===== src/rtl/packet_sender.sv =====
`default_nettype none
// ---------------------------------------------------------------------------
// packet_sender: serializes OUT tokens / DATA0 packets LSB-first with CRC.
// Optional macro PKT_SENDER_CRC_INJECT_EN adds crc_inject.   Rev 1.0
// ---------------------------------------------------------------------------
module packet_sender #(
  parameter int PAYLOAD_BITS = 64
) (
  input  logic                    clock,
  input  logic                    reset,
  input  logic                    send_OUT,
  input  logic                    send_DATA0,
  input  logic [6:0]              addr,
  input  logic [3:0]              endp,
  input  logic [PAYLOAD_BITS-1:0] data,
`ifdef PKT_SENDER_CRC_INJECT_EN
  input  logic                    crc_inject,
`endif
  output logic                    bit_out,
  output logic                    bit_valid,
  input  logic                    bit_ready,
  output logic                    pkt_start,
  output logic                    pkt_end,
  output logic                    sent,
  output logic                    busy,
  output logic                    req_err
);

  // Body shifter must also hold the 11-bit token body when the payload is narrow.
  localparam int         BODY_W          = (PAYLOAD_BITS > 11) ? PAYLOAD_BITS : 11;
  localparam logic [7:0] TOKEN_BODY_LAST = 8'd10;
  localparam logic [7:0] DATA_BODY_LAST  = 8'(PAYLOAD_BITS - 1);

  typedef enum logic [2:0] {S_IDLE, S_PID, S_BODY, S_CRC, S_DONE} state_t;

  state_t            state_q, state_d;
  logic [7:0]        cnt_q, cnt_d;
  logic [7:0]        pid_q, pid_d;
  logic [BODY_W-1:0] body_q, body_d;
  logic [15:0]       crc_q, crc_d;
  logic              is_data_q, is_data_d;
  logic              inject_q, inject_d;
  logic              req_err_q, req_err_d;

  logic              req, adv, crc_fb, crc_bit;
  logic [7:0]        body_last, crc_last;

  always_comb begin
    state_d   = state_q;
    cnt_d     = cnt_q;
    pid_d     = pid_q;
    body_d    = body_q;
    crc_d     = crc_q;
    is_data_d = is_data_q;
    inject_d  = inject_q;
    req_err_d = 1'b0;
    bit_out   = 1'b0;
    pkt_start = 1'b0;
    pkt_end   = 1'b0;

    req       = send_OUT | send_DATA0;
    bit_valid = (state_q == S_PID) || (state_q == S_BODY) || (state_q == S_CRC);
    adv       = bit_valid & bit_ready;
    body_last = is_data_q ? DATA_BODY_LAST : TOKEN_BODY_LAST;
    crc_last  = is_data_q ? 8'd15 : 8'd4;
    crc_fb    = body_q[0] ^ (is_data_q ? crc_q[15] : crc_q[4]);
    crc_bit   = is_data_q ? ~crc_q[15] : ~crc_q[4];

    case (state_q)
      S_IDLE, S_DONE: begin
        state_d = S_IDLE;
        if (req) begin
          // OUT wins a simultaneous request; the DATA0 half is reported as dropped.
          state_d   = S_PID;
          is_data_d = ~send_OUT;
          pid_d     = send_OUT ? 8'hE1 : 8'hC3;
          body_d    = send_OUT ? BODY_W'({endp, addr}) : BODY_W'(data);
          crc_d     = 16'hFFFF;
          req_err_d = send_OUT & send_DATA0;
`ifdef PKT_SENDER_CRC_INJECT_EN
          inject_d  = crc_inject;
`else
          inject_d  = 1'b0;
`endif
        end
      end
      S_PID: begin
        bit_out   = pid_q[0];
        pkt_start = (cnt_q == 8'd0);
        req_err_d = req;
        if (adv) begin
          pid_d = {1'b0, pid_q[7:1]};
          if (cnt_q == 8'd7) state_d = S_BODY;
        end
      end
      S_BODY: begin
        bit_out   = body_q[0];
        req_err_d = req;
        if (adv) begin
          body_d = {1'b0, body_q[BODY_W-1:1]};
          if (is_data_q) crc_d = {crc_q[14:0], 1'b0} ^ (crc_fb ? 16'h8005 : 16'h0000);
          else           crc_d = {11'd0, crc_q[3:0], 1'b0} ^ (crc_fb ? 16'h0005 : 16'h0000);
          if (cnt_q == body_last) state_d = S_CRC;
        end
      end
      S_CRC: begin
        pkt_end   = (cnt_q == crc_last);
        bit_out   = pkt_end ? (crc_bit ^ inject_q) : crc_bit;
        req_err_d = req;
        if (adv) begin
          // Remainder goes out MSB first, so shift the register toward its MSB.
          crc_d = {crc_q[14:0], 1'b0};
          if (pkt_end) state_d = S_DONE;
        end
      end
      default: state_d = S_IDLE;
    endcase

    if (state_d != state_q) cnt_d = 8'd0;
    else if (adv)           cnt_d = cnt_q + 8'd1;

    sent    = (state_q == S_DONE);
    busy    = (state_q != S_IDLE);
    req_err = req_err_q;
  end

  always_ff @(posedge clock) begin
    if (reset) begin
      state_q   <= S_IDLE;
      cnt_q     <= 8'd0;
      pid_q     <= 8'd0;
      body_q    <= '0;
      crc_q     <= 16'd0;
      is_data_q <= 1'b0;
      inject_q  <= 1'b0;
      req_err_q <= 1'b0;
    end else begin
      state_q   <= state_d;
      cnt_q     <= cnt_d;
      pid_q     <= pid_d;
      body_q    <= body_d;
      crc_q     <= crc_d;
      is_data_q <= is_data_d;
      inject_q  <= inject_d;
      req_err_q <= req_err_d;
    end
  end

endmodule
`default_nettype wire


===== config.mk =====
export PLATFORM = asap7
export DESIGN_NAME = packet_sender
export DESIGN_NICKNAME = d
export VERILOG_FILES = /design/src/rtl/packet_sender.sv
export SDC_FILE = /design/constraint.sdc
export NUM_CORES = 1
export LEC_CHECK = 0
export BUFFER_PORTS_ARGS = -buffer_cell BUFx4_ASAP7_75t_R
export CORE_MARGIN = 1
export CORE_UTILIZATION = 63
export CORNER = BC
export DETAILED_ROUTE_END_ITERATION = 6
export HOLD_SLACK_MARGIN = 3.0
export PLACE_DENSITY = 0.88
export REMOVE_ABC_BUFFERS = 1
export SLEW_MARGIN = 20
export SYNTH_ARGS = -nofsm -noshare
export SYNTH_HDL_FRONTEND = slang
export SYNTH_SLANG_ARGS = --single-unit

===== constraint.sdc =====
# times in ps, capacitances in fF
create_clock -name clock -period 520 [get_ports clock]
set_clock_uncertainty 20 [all_clocks]
set_input_delay 26 -clock clock [delete_from_list [all_inputs] [get_ports clock]]
set_output_delay 26 -clock clock [all_outputs]
set_load 10 [all_outputs]

== Yosys cells after proc, flatten, opt, wreduce, memory -nomap -nowiden ==
Index checks and enable logic that the tools add are counted.

* Output and inout port bits: 7
* Bits in registers: 101
* Input bits: 80

* $add $sub $neg: 1
* Equal/unequal tests: 12
* Mux-type cells: 32
* Bitwise gates (word level): 9
* Reduce and logical (&&, ||, !) cells: 15

{| class="wikitable"
|+ Operators by type and width
! operator !! number
|-
| 2-to-1 mux 64 bit || 3
|-
| one-hot mux 64 bit (2 select lines) || 1
|-
| 2-to-1 mux 16 bit || 5
|-
| one-hot mux 16 bit (3 select lines) || 1
|-
| 2-to-1 mux 3 bit || 7
|-
| 2-to-1 mux 8 bit || 2
|-
| one-hot mux 8 bit (2 select lines) || 1
|-
| bitwise XOR 16 bit || 1
|-
| 2-to-1 mux 6 bit || 2
|-
| one-hot mux 3 bit (4 select lines) || 1
|-
| adder 8 x 1 -> 8 bit (second input constant) || 1
|-
| equality test 8 x 3 -> 1 bit (second input constant) || 1
|-
| equality test 8 x 4 -> 1 bit || 1
|-
| equality test 8 x 6 -> 1 bit || 1
|-
| zero test 8 bit || 1
|-
| inequality test 2 bit (second input constant) || 4
|-
| equality test 3 x 2 -> 1 bit (second input constant) || 2
|-
| 2-to-1 mux 1 bit || 6
|-
| AND reduction 3 bit || 2
|-
| nonzero test 3 bit || 2
|-
| bitwise XOR 5 x 3 -> 5 bit || 1
|-
| 2-to-1 mux 4 bit || 1
|-
| AND reduction 4 bit || 1
|-
| nonzero test 2 bit || 2
|-
| 14 further kinds || 19
|}

== Longest topological paths before layout ==
Gate-level depths: netlist of the first run.

* Word-level depth: 8
* Mapped depth: 8

== Worst setup path after synthesis of the first run ==
OpenSTA, ideal clock, no wires.

* Path kind: register -> register
* Start point: reg state_q[1]
* End point: reg cnt_q[7]
* Buffers on the path: 1
* Stages on the path, launching flop included: 7
* Required time: 485.1 ps
* Arrival: 189.6 ps
* Setup slack: 295.5 ps
* Cells stage by stage: DFFHQNx1 > AND2x2 > BUFx6f > OR4x1 > OR3x1 > XOR2x2 > AND2x4

* Word-level cells in the longest chain between the ends: 8

{| class="wikitable"
|+ RTL lines
! what !! line !! source
|-
| start: declaration || 36 || <nowiki>state_t state_q, state_d;</nowiki>
|-
| start signal: assignment || 138 || <nowiki>state_q <= state_d;</nowiki>
|-
| equality test 3 x 1 -> 1 bit / equality test 3 x 2 -> 1 bit (equally long branches) || 62, 69 ||
|-
| logical OR 1 bit (2 in series) || 62 || <nowiki>bit_valid = (state_q == S_PID) || (state_q == S_BODY) || (state_q == S_CRC);</nowiki>
|-
| bitwise AND 1 bit || 63 || <nowiki>adv = bit_valid & bit_ready;</nowiki>
|-
| 2-to-1 mux 3 bit, on equally long branches || 110, 91, 99 ||
|-
| one-hot mux 3 bit (4 select lines) || 69 || <nowiki>case (state_q)</nowiki>
|-
| inequality test 3 bit || 119 || <nowiki>if (state_d != state_q) cnt_d = 8'd0;</nowiki>
|-
| OR reduction 2 bit (no source line) || - ||
|-
| end signal: assignment || 139 || <nowiki>cnt_q <= cnt_d;</nowiki>
|-
| end: declaration || 37 || <nowiki>logic [7:0] cnt_q, cnt_d;</nowiki>
|}

Parallel ways exist; a longest one is shown, timed or not.
A chain may end at the register's enable or synchronous reset.

== Worst setup path after layout of the first run ==
* Start point: reg state_q[1]
* End point: reg body_q[32]

* Word-level cells in the longest chain between the ends: 6

{| class="wikitable"
|+ RTL lines
! what !! line !! source
|-
| equality test 3 x 1 -> 1 bit / equality test 3 x 2 -> 1 bit (equally long branches) || 62, 69 ||
|-
| logical OR 1 bit (2 in series) || 62 ||
|-
| bitwise AND 1 bit || 63 ||
|-
| inequality test 2 bit (no source line) || - ||
|-
| AND reduction 3 bit (no source line) || - ||
|-
| end signal: assignment || 141 || <nowiki>body_q <= body_d;</nowiki>
|-
| end: declaration || 39 || <nowiki>logic [BODY_W-1:0] body_q, body_d;</nowiki>
|}

Parallel ways exist; a longest one is shown, timed or not.

==> impl.org, run 1 <==
** Outcome
- Result of the run :: completed

** STA
- Of the available clock period, the critical path in the final layout requires 0.649.
- At the pin with the least slew margin, the transition time is ~160 ps.
- Count of endpoints failing hold in the final timing report :: 0
- Normalized max-slew margin :: 0.504
- Based on the critical path, the design can be clocked at up to ~3000 MHz.
- Final Slew Violations :: 0
- Setup repair after global routing missed its margin :: no
- Finish-stage setup viols :: 0
- Adding up every negative setup slack in the final design gives 0 ps.
- Counting I/O delays and the setup requirement, the final critical path takes between 300 and 400 ps.

** Final layout
- Net count of the finished layout :: just under 800
- Most common cell after layout, fill and taps aside :: DFFHQNx1_ASAP7_75t_R
- Top library cells by usage in the layout, fill and taps aside :: 101 x DFFHQNx1_ASAP7_75t_R, 95 x BUFx4_ASAP7_75t_R, 87 x OA211x2_ASAP7_75t_R
- After routing the design area is roughly 93 um2.
- Number of antenna cells inserted :: 0
- Area overhead of the layout relative to synthesis :: 15.8%
- Of the cells placed in the final design, the portion with a size suffix greater than 1 is 0.400.
- Fill cell count :: 590

** Global routing
- Entering global routing, the biggest net connects between 60 and 70 pins.
- Summed over all layers, the global routing overflow is 0.
- The first global-routing pass estimated between 2000 and 3000 um of wire.
- Vias in the first global route :: around 5700
- Overall track demand over capacity in global routing :: 0.106

** Critical path
- The critical path goes through INVx3 -> AND3x1 -> OA21x2 -> OA211x2 -> AOI211x1.
- Critical Path Max Stage Delay :: around 73 ps
- The worst register-to-register path begins at state_q[1]$_SDFF_PP0_.
- For the worst setup path, the data required time is between 500 and 600 ps.
- Worst reg-to-reg setup slack :: between 150 and 200 ps
- Crit end category :: flop
- For the worst setup path, the data arrival time is around 350 ps.
- Critical path class :: flop to flop
- The largest individual stage delay along the critical path comes from the cell OA21x2_ASAP7_75t_R.
- Type of origin of the critical path :: flop
- In this run the critical register-to-register path is captured at body_q[32]$_SDFFE_PP0P_.
- Largest fanout on the critical path :: 66
- For the worst flop-to-flop path, the logic depth is 5.

** Hold path
- Along the worst hold path, the cell count comes to 2.
- Worst hold-check path type :: primary input to flop
- In this run the most critical hold path is launched from reset.
- WHS Endpoint :: body_q[13]$_SDFFE_PP0P_

** Placed design
- After detailed placement, the total cell area comes to 86.6 um2.
- During placement, the flow inserted port buffers numbering 86.
- RePlAce Congestion :: 0.546
- Summed over all nets, the half-perimeter wirelength after detailed placement is between 900 and 1000 um.

** Clock tree
- In this run the clock root is driven by a BUFx4_ASAP7_75t_R.
- Number of buffers inserted during clock tree synthesis :: 9
- Post-CTS clock slew at the launch and capture registers of the worst setup and hold paths :: 21 ps
- Number of levels the H-tree was split into :: 3
- Number of clock sinks :: 101
- TritonCTS built the clock tree.
- The longest clock path from root to sink contains 2 buffers.
- The clock reaches the later pin of the worst-skew pair after 49 ps.
- Post-CTS Repair Setup Buffers :: 0

** Die
- I/O pin count :: between 80 and 90
- In this run the standard cell core region covers around 120 um2.
- Vertical die dimension :: around 13 um
- For this configuration, the core starts out at a cell density of 0.644.
- The floorplan step defined a die boundary enclosing 176 um2.
- The initialized floorplan defines a little over 40 standard-cell rows.
- Die outline width :: 13.3 um

** Synthesis
- Post-synthesis register bit count :: between 100 and 150
- Count of unique library cells instantiated by Yosys :: 30
- Post-synthesis cell area :: between 80 and 90 um2
- Post-synthesis area per instance :: between 0.1 and 0.15 um2
- Gate count of the mapped netlist :: about 610
- Sequential fraction of the synthesis area :: 0.368
- Yosys warning count :: 1

** Power and ir drop
- Switching share of power :: 0.274
- Across the VDD grid, the largest voltage drop is just under 0.005 V.
- For this design the ratio of total power to cell area is between 7000 and 8000 nW/um2.
- Sequential group share of total power :: 0.508
- Clock group share of total power :: 0.258
- The share of total power dissipated in combinational logic is 0.234.
- The internal portion of the total power is 492 uW.
- In this run the power spent charging and discharging nets is ~190 uW.
- In this run the static leakage power is 0.0510 uW.

** Routing
- M3 wirelength from detailed routing :: about 720 um
- After detailed routing, the number of remaining DRC violations is 0.
- Total length of routed M4 wires :: 156 um
- The detail route stage leaves a number of antenna-violating nets equal to 0.
- Before antenna repair, the detailed router went through 4 iterations.
- Across all layers, the routed design uses 5837 vias.
- The detailed router put a total of 532 um of wire on M2.
- After detailed routing, the number of vias per cell comes to 7.39.
- Wirelength, routed :: 1480 um
- WL per Instance :: around 1.9 um
- For this block, the initial DRC count from the detailed router was 219.

** Flow run
- Max Cap Violations :: 0
## critical path: cells and delay by family, from the launching register on
kind	cells	cell delay [ps]
AOI/OAI and AO/OA	3	143
DFF	1	59
and+or+nand+nor	1	65
buffers and inverters	1	13
## registers in the layout, indices dropped and copies added, names as in the netlist
signal / count
state_q: 3
req_err: 1
is_data_q: 1
body_q: 64
crc_q: 16
cnt_q: 8
pid_q: 8
## metal layers
| layer | part of all wire | global-route usage | vias up |
|---|---|---|---|
| M7 | 0 | 0 | - |
| M6 | 0 | 0 | 0 |
| M5 | 0.045 | 0.0436 | 0 |
| M4 | 0.11 | 0.0309 | 57 |
| M3 | 0.49 | 0.205 | 373 |
| M2 | 0.36 | 0.239 | 3059 |
| M1 | - | - | 2348 |
## stage by stage
step	hold slack, ps	util	setup WS (ps)	std cells	power (uW)
after global placement	18.9	0.697	197	717	500
after global routing	5.69	0.745	176	790	694
after CTS	6.26	0.745	192	790	677
final	4.73	0.745	182	790	678
after floorplan	0.734	-	87.7	545	461
after detailed placement	19.2	0.697	193	717	502
## layout make-up
class,count,area [um2],share of cell area
Multi-Input combinational cell,364,42.1,0.454
Tap cell,82,2.39,0.0258
Sequential cell,101,29.5,0.318
Timing Repair Buffer,149,13.4,0.145
Clock buffer,14,1.74,0.0187
Inverter,80,3.56,0.0384
## Yosys cell counts
cell type	n	area (um2)
INVx1_ASAP7_75t_R	78	3.41
AND5x1_ASAP7_75t_R	1	0.117
BUFx3_ASAP7_75t_R	5	0.437
OR5x1_ASAP7_75t_R	3	0.350
BUFx6f_ASAP7_75t_R	4	0.583
DFFHQNx1_ASAP7_75t_R	101	29.5
AOI21x1_ASAP7_75t_R	14	1.63
OA21x2_ASAP7_75t_R	13	1.33
OAI21x1_ASAP7_75t_R	18	2.10
NAND3x1_ASAP7_75t_R	2	0.321
AOI211x1_ASAP7_75t_R	59	10.3
INVx3_ASAP7_75t_R	2	0.146
XOR2x2_ASAP7_75t_R	4	0.642
NOR3x1_ASAP7_75t_R	1	0.160
BUFx4f_ASAP7_75t_R	3	0.350
OA31x2_ASAP7_75t_R	2	0.437
OR3x1_ASAP7_75t_R	65	5.69
AO221x1_ASAP7_75t_R	1	0.146
AND2x2_ASAP7_75t_R	9	0.787
AO21x1_ASAP7_75t_R	4	0.350
OA211x2_ASAP7_75t_R	87	10.1
OR4x1_ASAP7_75t_R	4	0.408
AND4x1_ASAP7_75t_R	7	0.714
BUFx2_ASAP7_75t_R	49	3.57
OA222x2_ASAP7_75t_R	1	0.175
NOR2x1_ASAP7_75t_R	11	0.962
AND5x2_ASAP7_75t_R	1	0.292
NAND2x1_ASAP7_75t_R	41	3.59
AND3x1_ASAP7_75t_R	15	1.31
AND2x4_ASAP7_75t_R	1	0.146
## logic make-up (layout without fill, tap and decap cells)
logic type,count (synthesis),count (layout),synth area share
xor+xnor,4,4,0.00801
flops,101,101,0.368
compound gates,199,199,0.333
buf+inv,141,243,0.106
simple gates,161,161,0.185
## repair_timing
| item | in CTS | in global routing |
|---|---|---|
| hold buffers | 59 | 0 |
| resized for setup | 0 | 0 |
| endpoints found under the hold margin | 57 | 0 |
## worst max path at each step
stage	startpoint	endpoint	slack [ps]	depth (start not counted)
after detailed placement	state_q[1]$_SDFF_PP0_	crc_q[15]$_SDFFE_PP0P_	193	5
after CTS	state_q[0]$_SDFF_PP0_	bit_out	192	5
after global routing	state_q[1]$_SDFF_PP0_	body_q[12]$_SDFFE_PP0P_	176	5
final	state_q[1]$_SDFF_PP0_	body_q[32]$_SDFFE_PP0P_	182	5
after floorplan	state_q[1]$_SDFF_PP0_	body_q[11]$_SDFFE_PP0P_	88	4
after global placement	state_q[1]$_SDFF_PP0_	crc_q[15]$_SDFFE_PP0P_	197	5
## power groups by stage
stage	logic (uW)	registers (uW)	clock network, uW
2_1_floorplan	108	353	0
6_report	158	344	175
4_1_cts	158	345	175
3_3_place_gp	146	355	0
3_5_place_dp	147	355	0
5_1_grt	165	346	183
(Power assumes the default switching activity.)
==> run 2, diff against run 1 <==
- CORE_UTILIZATION: 63 -> 58
- PLACE_DENSITY: 0.88 -> 0.82
- clock period: 520 -> 317 ps (I/O delays scaled with it)
==> impl.org, run 2 (same netlist as run 1, synthesis figures left out) <==
** Outcome
- The run finished with clean final reports.

** Routing
- The count of nets left with antenna violations once routing finished came out at 0.
- Iteration-0 DRC count of the detailed router :: approximately 220
- Dividing the detail-routed wire length by the instance count gives just under 2 um.
- The routed layout has 6872 vias.
- Number of vias per cell :: a little over 7
- Wirelength, routed :: approximately 1800 um
- The first TritonRoute pass finished after 4 iterations.
- Summed over all nets, wire length on M4 after detailed routing comes to about 160 um.
- M3 wirelength from detailed routing :: approximately 960 um
- The detailed router put a total of 650 um of wire on M2.
- DRC violations left :: 0

** Power and ir drop
- Summing internal, switching and leakage power gives between 1000 and 1500 uW.
- For this design the static power due to leakage is 0.0590 uW.
- IR drop worst, VDD :: between 0.003 and 0.004 V
- For this design the ratio of total power to cell area is 11000 nW/um2.

** Global routing
- Vias in the first global route :: slightly above 6000
- Overall track demand over capacity in global routing :: 0.113
- Summed over all layers, the global routing overflow is 0.
- Pin count of the biggest net entering global routing :: 66
- Wire length of the first global-routing pass :: 2890 um

** Placed design
- In this run, placement finished with an instance count of between 700 and 800.
- Count of buffers from port buffering :: 86
- RePlAce Congestion :: 0.531
- DP Wirelength :: 965 um

** Clock tree
- Clock latency on the worst-skew pair, taken at its later pin, is between 40 and 50 ps.
- TritonCTS built the clock tree.
- Root buf cell :: BUFx4_ASAP7_75t_R
- Post-CTS Repair Setup Buffers :: 0
- For this design, the sink count on the clock tree is between 100 and 150.
- No sink is reached through more buffers than the 2 on the longest clock path.
- Number of levels the H-tree was split into :: 3
- Post-CTS clock slew at the launch and capture registers of the worst setup and hold paths :: 21 ps
- The number of clock buffers added by TritonCTS is 9.

** STA
- Count of endpoints failing hold in the final timing report :: 0
- Fmax achieved :: ~3500 MHz
- The worst pin sits at a relative slew slack of 0.534.
- Of the available clock period, the critical path in the final layout requires 0.911.
- Setup violations remaining at the end of the flow were counted as 0.
- Final Slew Violations :: 0
- At the pin with the least slew margin, the transition time is approximately 150 ps.
- Setup repair after global routing left no endpoint under its margin.
- Final sum of negative setup slack :: 0 ps
- Shortest clock period the worst path allows after layout :: approximately 290 ps

** Final layout
- Sequential cell area :: between 20 and 30 um2
- Leaving out fill and tap cells, the most frequent cell in the layout is BUFx2_ASAP7_75t_R.
- Area overhead of the layout relative to synthesis :: 29.9%
- The register with the most flip-flops in the layout has 64 of them.
- At the end of the flow, the number of nets in the layout was 938.
- Excluding fillers, the count of instances in the completed layout stands at between 900 and 1000.
- Leaving out fill and tap cells, the most frequent cells in the layout are 204 x BUFx2_ASAP7_75t_R, 101 x DFFHQNx1_ASAP7_75t_R, 95 x BUFx4_ASAP7_75t_R.
- Utilization after layout :: 0.765
- 0 antenna diodes ended up in the layout.
- Ranked by flip-flop count, first place goes to body_q.
- The largest registers in the layout are body_q x64, crc_q x16.
- Fill cell count :: between 500 and 600
- Layout cell share with drive strength beyond 1 :: 0.507
- Summing all multi-input logic gate instances after layout gives ~42 um2.

** Die
- The floorplan step set the die width to between 10 and 15 um.
- Row generation in the floorplan step produced between 40 and 50 rows.
- Starting density of the core :: 0.589
- The floorplan step set the die height to roughly 14 um.
- Area enclosed by the die boundary :: ~190 um2
- The region available for standard cell placement spans ~140 um2.
- I/O pin count :: 87

** Critical path
- Critical path buffers and inverters :: 3
- The cell family contributing the most delay on the critical path is flip-flops.
- Number of cells on the critical path :: 5
- Critical path class :: flop to output pin
- In this run the worst path has a maximum fanout of 25.
- For this run, the slowest stage of the critical path takes between 60 and 70 ps.
- Crit end category :: output pin
- The worst setup path is launched from a flop.
- At the worst endpoint, the required time is between 200 and 300 ps.
- The critical path goes through INVx3 -> OR3x2 -> OA222x2 -> INVx1 -> BUFx4.
- Slowest cell on crit path :: DFFHQNx1_ASAP7_75t_R
- Arrival time of the worst setup path :: 253 ps
- For the worst flop-to-flop path, the logic depth is 7.

** Hold path
- The worst hold path belongs to the class primary input to flop.
- Worst hold path cell count :: 4

** Flow run
- Max Cap Violations :: 0
-- run 2: layout make-up --
| cell class | count | share of cell area |
|---|---|---|
| timing repair buffer | 302 | 0.240 |
| inverter | 80 | 0.0342 |
| clock inverter | 1 | 0.000701 |
| clock buffer | 12 | 0.0133 |
| sequential | 101 | 0.283 |
| tap | 86 | 0.0241 |
| multi-input combinational | 364 | 0.405 |
-- run 2: where the power goes --
group	internal, uW	total, uW	leakage [uW]	switching [uW]
Clock	106	261	0.00114	155
Sequential	532	564	0.0162	32.4
Combinational	181	319	0.0416	138
-- run 2: worst paths after layout --
check,start,end,slack [ps]
worst max-delay path,state_q[2]$_SDFF_PP0_,bit_out,28
worst min register to register,crc_q[3]$_SDFFE_PP0P_,crc_q[4]$_SDFFE_PP0P_,18
worst max register to register,state_q[1]$_SDFF_PP0_,body_q[40]$_SDFFE_PP0P_,33
worst min-delay path,send_OUT,pid_q[5]$_SDFFE_PP0P_,5
-- run 2: what timing repair did --
item                                    CTS  global route
hold buffers                            150            54
endpoints found under the setup margin    0             1
gates resized for setup                   0             1
endpoints found under the hold margin    82            23
-- run 2: worst min-delay path, delay by kind of cell --
family	cells	cell delay [ps]
buffers and inverters	1	25
AO/OA/AOI/OAI	2	25
AND/OR/NAND/NOR	1	15
-- run 2: through the flow --
| stage | setup WS [ps] | hold WS [ps] | instance area (um2) |
|---|---|---|---|
| after floorplan | -115 | -9.42 | 75.1 |
| final | 28.1 | 4.70 | 104 |
| after global placement | 56.7 | 19.2 | 87.7 |
| after CTS | 5.16 | -11.2 | 100 |
| after detailed placement | 52.3 | 19.3 | 87.7 |
| after global routing | 20.4 | 3.52 | 104 |
-- run 2: per-layer routing --
layer / up-vias / track usage
M7: - / 0
M6: 2 / 0
M5: 5 / 0.0398
M4: 55 / 0.0237
M3: 449 / 0.227
M2: 3708 / 0.259
M1: 2653 / -
==> run 3, diff against run 2 <==
- CORE_UTILIZATION: 58 -> 53
- PLACE_DENSITY: 0.82 -> 0.79
- clock period: 317 -> 235 ps (I/O delays scaled with it)
==> impl.org, run 3 (same netlist as run 1, synthesis figures left out) <==
** Outcome
- Result of the run :: complete, but fails checks
- Violations in the final reports :: negative setup slack

** Die
- I/O pin count :: 87
- Die outline width :: 14.3 um
- Vertical die dimension :: 14.3 um
- Starting density of the core :: 0.538
- In this run the standard cell core region covers around 150 um2.
- Placement Rows :: between 40 and 50
- Area enclosed by the die boundary :: roughly 200 um2

** Placed design
- During placement, the flow inserted port buffers numbering 86.
- Summing all placed instances gives a cell area of between 80 and 90 um2.
- Summed over all nets, the half-perimeter wirelength after detailed placement is between 1000 and 1500 um.
- RePlAce Congestion :: 0.510

** Clock tree
- The longest clock path from root to sink contains 2 buffers.
- Post-CTS clock slew at the launch and capture registers of the worst setup and hold paths :: between 20 and 25 ps
- Clock latency on the worst-skew pair, taken at its later pin, is between 50 and 60 ps.
- Number of buffers inserted during clock tree synthesis :: 9
- Root buf cell :: BUFx4_ASAP7_75t_R
- TritonCTS clock tree :: built
- Number of levels the H-tree was split into :: 3
- Counting every sink on the clock net gives 101.

** Routing
- Wirelength, routed :: 1840 um
- In the detailed route, the total length drawn on M4 is about 160 um.
- After detailed routing, the wire length on M2 is about 640 um.
- For this run, design rule violations remaining after detail routing come to 0.
- In the routed layout, each cell is associated on average with a via count of 7.01.
- In this run the top signal layer used is M5.
- In the detailed route, the total length drawn on M3 is about 970 um.
- Overall via count from detail_route :: just under 7000
- Before antenna repair, the detailed router went through 4 iterations.
- The count of nets left with antenna violations once routing finished came out at 0.
- WL per Instance :: 1.90 um
- In this run, the number of DRC markers left after iteration 0 of detailed routing was ~200.

** Critical path
- The worst register-to-register path ends at body_q[31]$_SDFFE_PP0P_.
- Critical path class :: flop to output pin
- Launching instance or port of the critical path :: state_q[1]$_SDFF_PP0_
- Worst reg-to-reg setup slack :: -1 ps
- Crit end category :: output pin
- Largest fanout on the critical path :: 3
- Worst R2R Start :: state_q[1]$_SDFF_PP0_
- Measured in cells, the most critical reg-to-reg path has a length of 8.
- The most critical setup path has its endpoint at bit_out.
- Type of origin of the critical path :: flop
- Arrival time of the worst setup path :: 208 ps
- Data on the critical path is required at its endpoint by approximately 200 ps.

** Hold path
- The tightest min-delay check is of the primary input to flop type.

** STA
- Shortest clock period the worst path allows after layout :: around 240 ps
- Across all setup checks in the final design, the least slack found is -4.32 ps.
- The final count of pins violating max slew was 0.
- Timing would allow up to 4180 MHz.
- Setup repair after global routing could not meet its margin everywhere.
- For the pin with the worst max-slew slack, the measured transition is between 100 and 150 ps.
- The count of final hold-check violations came to 0.
- Dividing the final minimum period by the clock period gives 1.02.
- The worst pin sits at a relative slew slack of 0.654.
- Hold timing on the final database bottoms out at a slack of slightly above 4 ps.
- Setup violations remaining at the end of the flow were counted as 5.

** Global routing
- Entering global routing, the biggest net connects 53 pins.
- The first global-routing pass estimated 2890 um of wire.
- For this run, the total global-route usage over all layers was measured as 0.104.
- GRT Residual Overflow :: 0
- The number of global-route vias before repair came to 6414.

** Final layout
- The filler cells instantiated in the layout total about 600.
- Sequential cell area :: between 20 and 30 um2
- Final std cell area, no fill :: 107 um2
- Leaving out fill and tap cells, the most frequent cell in the layout is BUFx2_ASAP7_75t_R.
- Leading registers by flop count :: body_q x64, crc_q x16
- Layout cell share with drive strength beyond 1 :: 0.524
- The area growth from synthesis to layout is 34.1%.
- Net count of the finished layout :: roughly 960
- Number of flip-flops in the largest register :: 64
- Multi-input gate area in the final layout :: around 42 um2
- Top library cells by usage in the layout, fill and taps aside :: 194 x BUFx2_ASAP7_75t_R, 98 x DFFHQNx1_ASAP7_75t_R, 94 x BUFx4_ASAP7_75t_R
- Number of antenna cells inserted :: 0
- Top register by number of flip-flops :: body_q

** Power and ir drop
- For this design the ratio of total power to cell area is roughly 15000 nW/um2.
- IR drop worst, VDD :: 0.00548 V
- For this design the static power due to leakage is around 0.064 uW.

** Flow run
- Across the run, the number of max-cap violations was 0.
run 3: changes by cell type in the layout (fill, tap and decap cells not counted), sizes merged:
cell	before	now
INV	81	82
BUF	314	331
CKINVDC	0	1
run 3: layout make-up:
type	instances	share of cell area
Multi-Input combinational cell	364	0.393
Sequential cell	101	0.275
Timing Repair Buffer	319	0.256
Inverter	80	0.0333
Tap cell	90	0.0244
Clock buffer	12	0.0136
Clock inverter	3	0.00503
run 3: worst min path at each step:
stage / startpoint / endpoint / slack [ps] / depth (start not counted)
3_3_place_gp: reset / body_q[22]$_SDFFE_PP0P_ / 17 / 2
6_report: send_DATA0 / pid_q[7]$_SDFFE_PP0P_ / 4 / 6
4_1_cts: data[54] / body_q[54]$_SDFFE_PP0P_ / -16 / 5
5_1_grt: addr[6] / body_q[6]$_SDFFE_PP0P_ / 3 / 6
3_5_place_dp: reset / body_q[21]$_SDFFE_PP0P_ / 18 / 2
2_1_floorplan: reset / pid_q[7]$_SDFFE_PP0P_ / -14 / 1
run 3: worst max-delay path: stages, from the launching register on:
cell and delay [ps]:
DFFHQNx2_ASAP7_75t_R 49, BUFx6f_ASAP7_75t_R 17, OR3x1_ASAP7_75t_R 25, BUFx10_ASAP7_75t_R 18
OA222x2_ASAP7_75t_R 24, INVx2_ASAP7_75t_R 6, BUFx6f_ASAP7_75t_R 15
run 3: repair_timing:
| action | in CTS | in global routing |
|---|---|---|
| hold buffers | 157 | 36 |
| endpoints found under the setup margin | 2 | 35 |
| pin swaps | 4 | 3 |
| hold endpoints to repair | 82 | 22 |
| cloned | 2 | 1 |
| setup buffers | 10 | 3 |
| resized for setup | 11 | 11 |
run 3: through the flow:
step / utilization / TNS (ps) / instances / power (uW) / worst slack (ps)
global placement: 0.599 / 0 / 745 / 1120 / 11.7
finish: 0.721 / -7.36 / 969 / 1590 / -4.32
CTS: 0.698 / -5.38 / 929 / 1570 / -2.64
detailed placement: 0.599 / 0 / 745 / 1120 / 9.64
global route: 0.721 / -93.2 / 969 / 1630 / -9.81
floorplan: - / -13959 / 545 / 1020 / -197
run 3: metal layers:
layer  up-vias  global-route usage
M1        2689                   -
M2        3606               0.226
M3         436               0.216
M4          65              0.0250
M5           0              0.0381
M6           0                   0
M7           -                   0
run 3: where the power goes:
part	switching, uW	internal, uW	leakage (uW)
clock network	228	166	0.00145
registers	43.1	717	0.0164
logic	186	249	0.0459
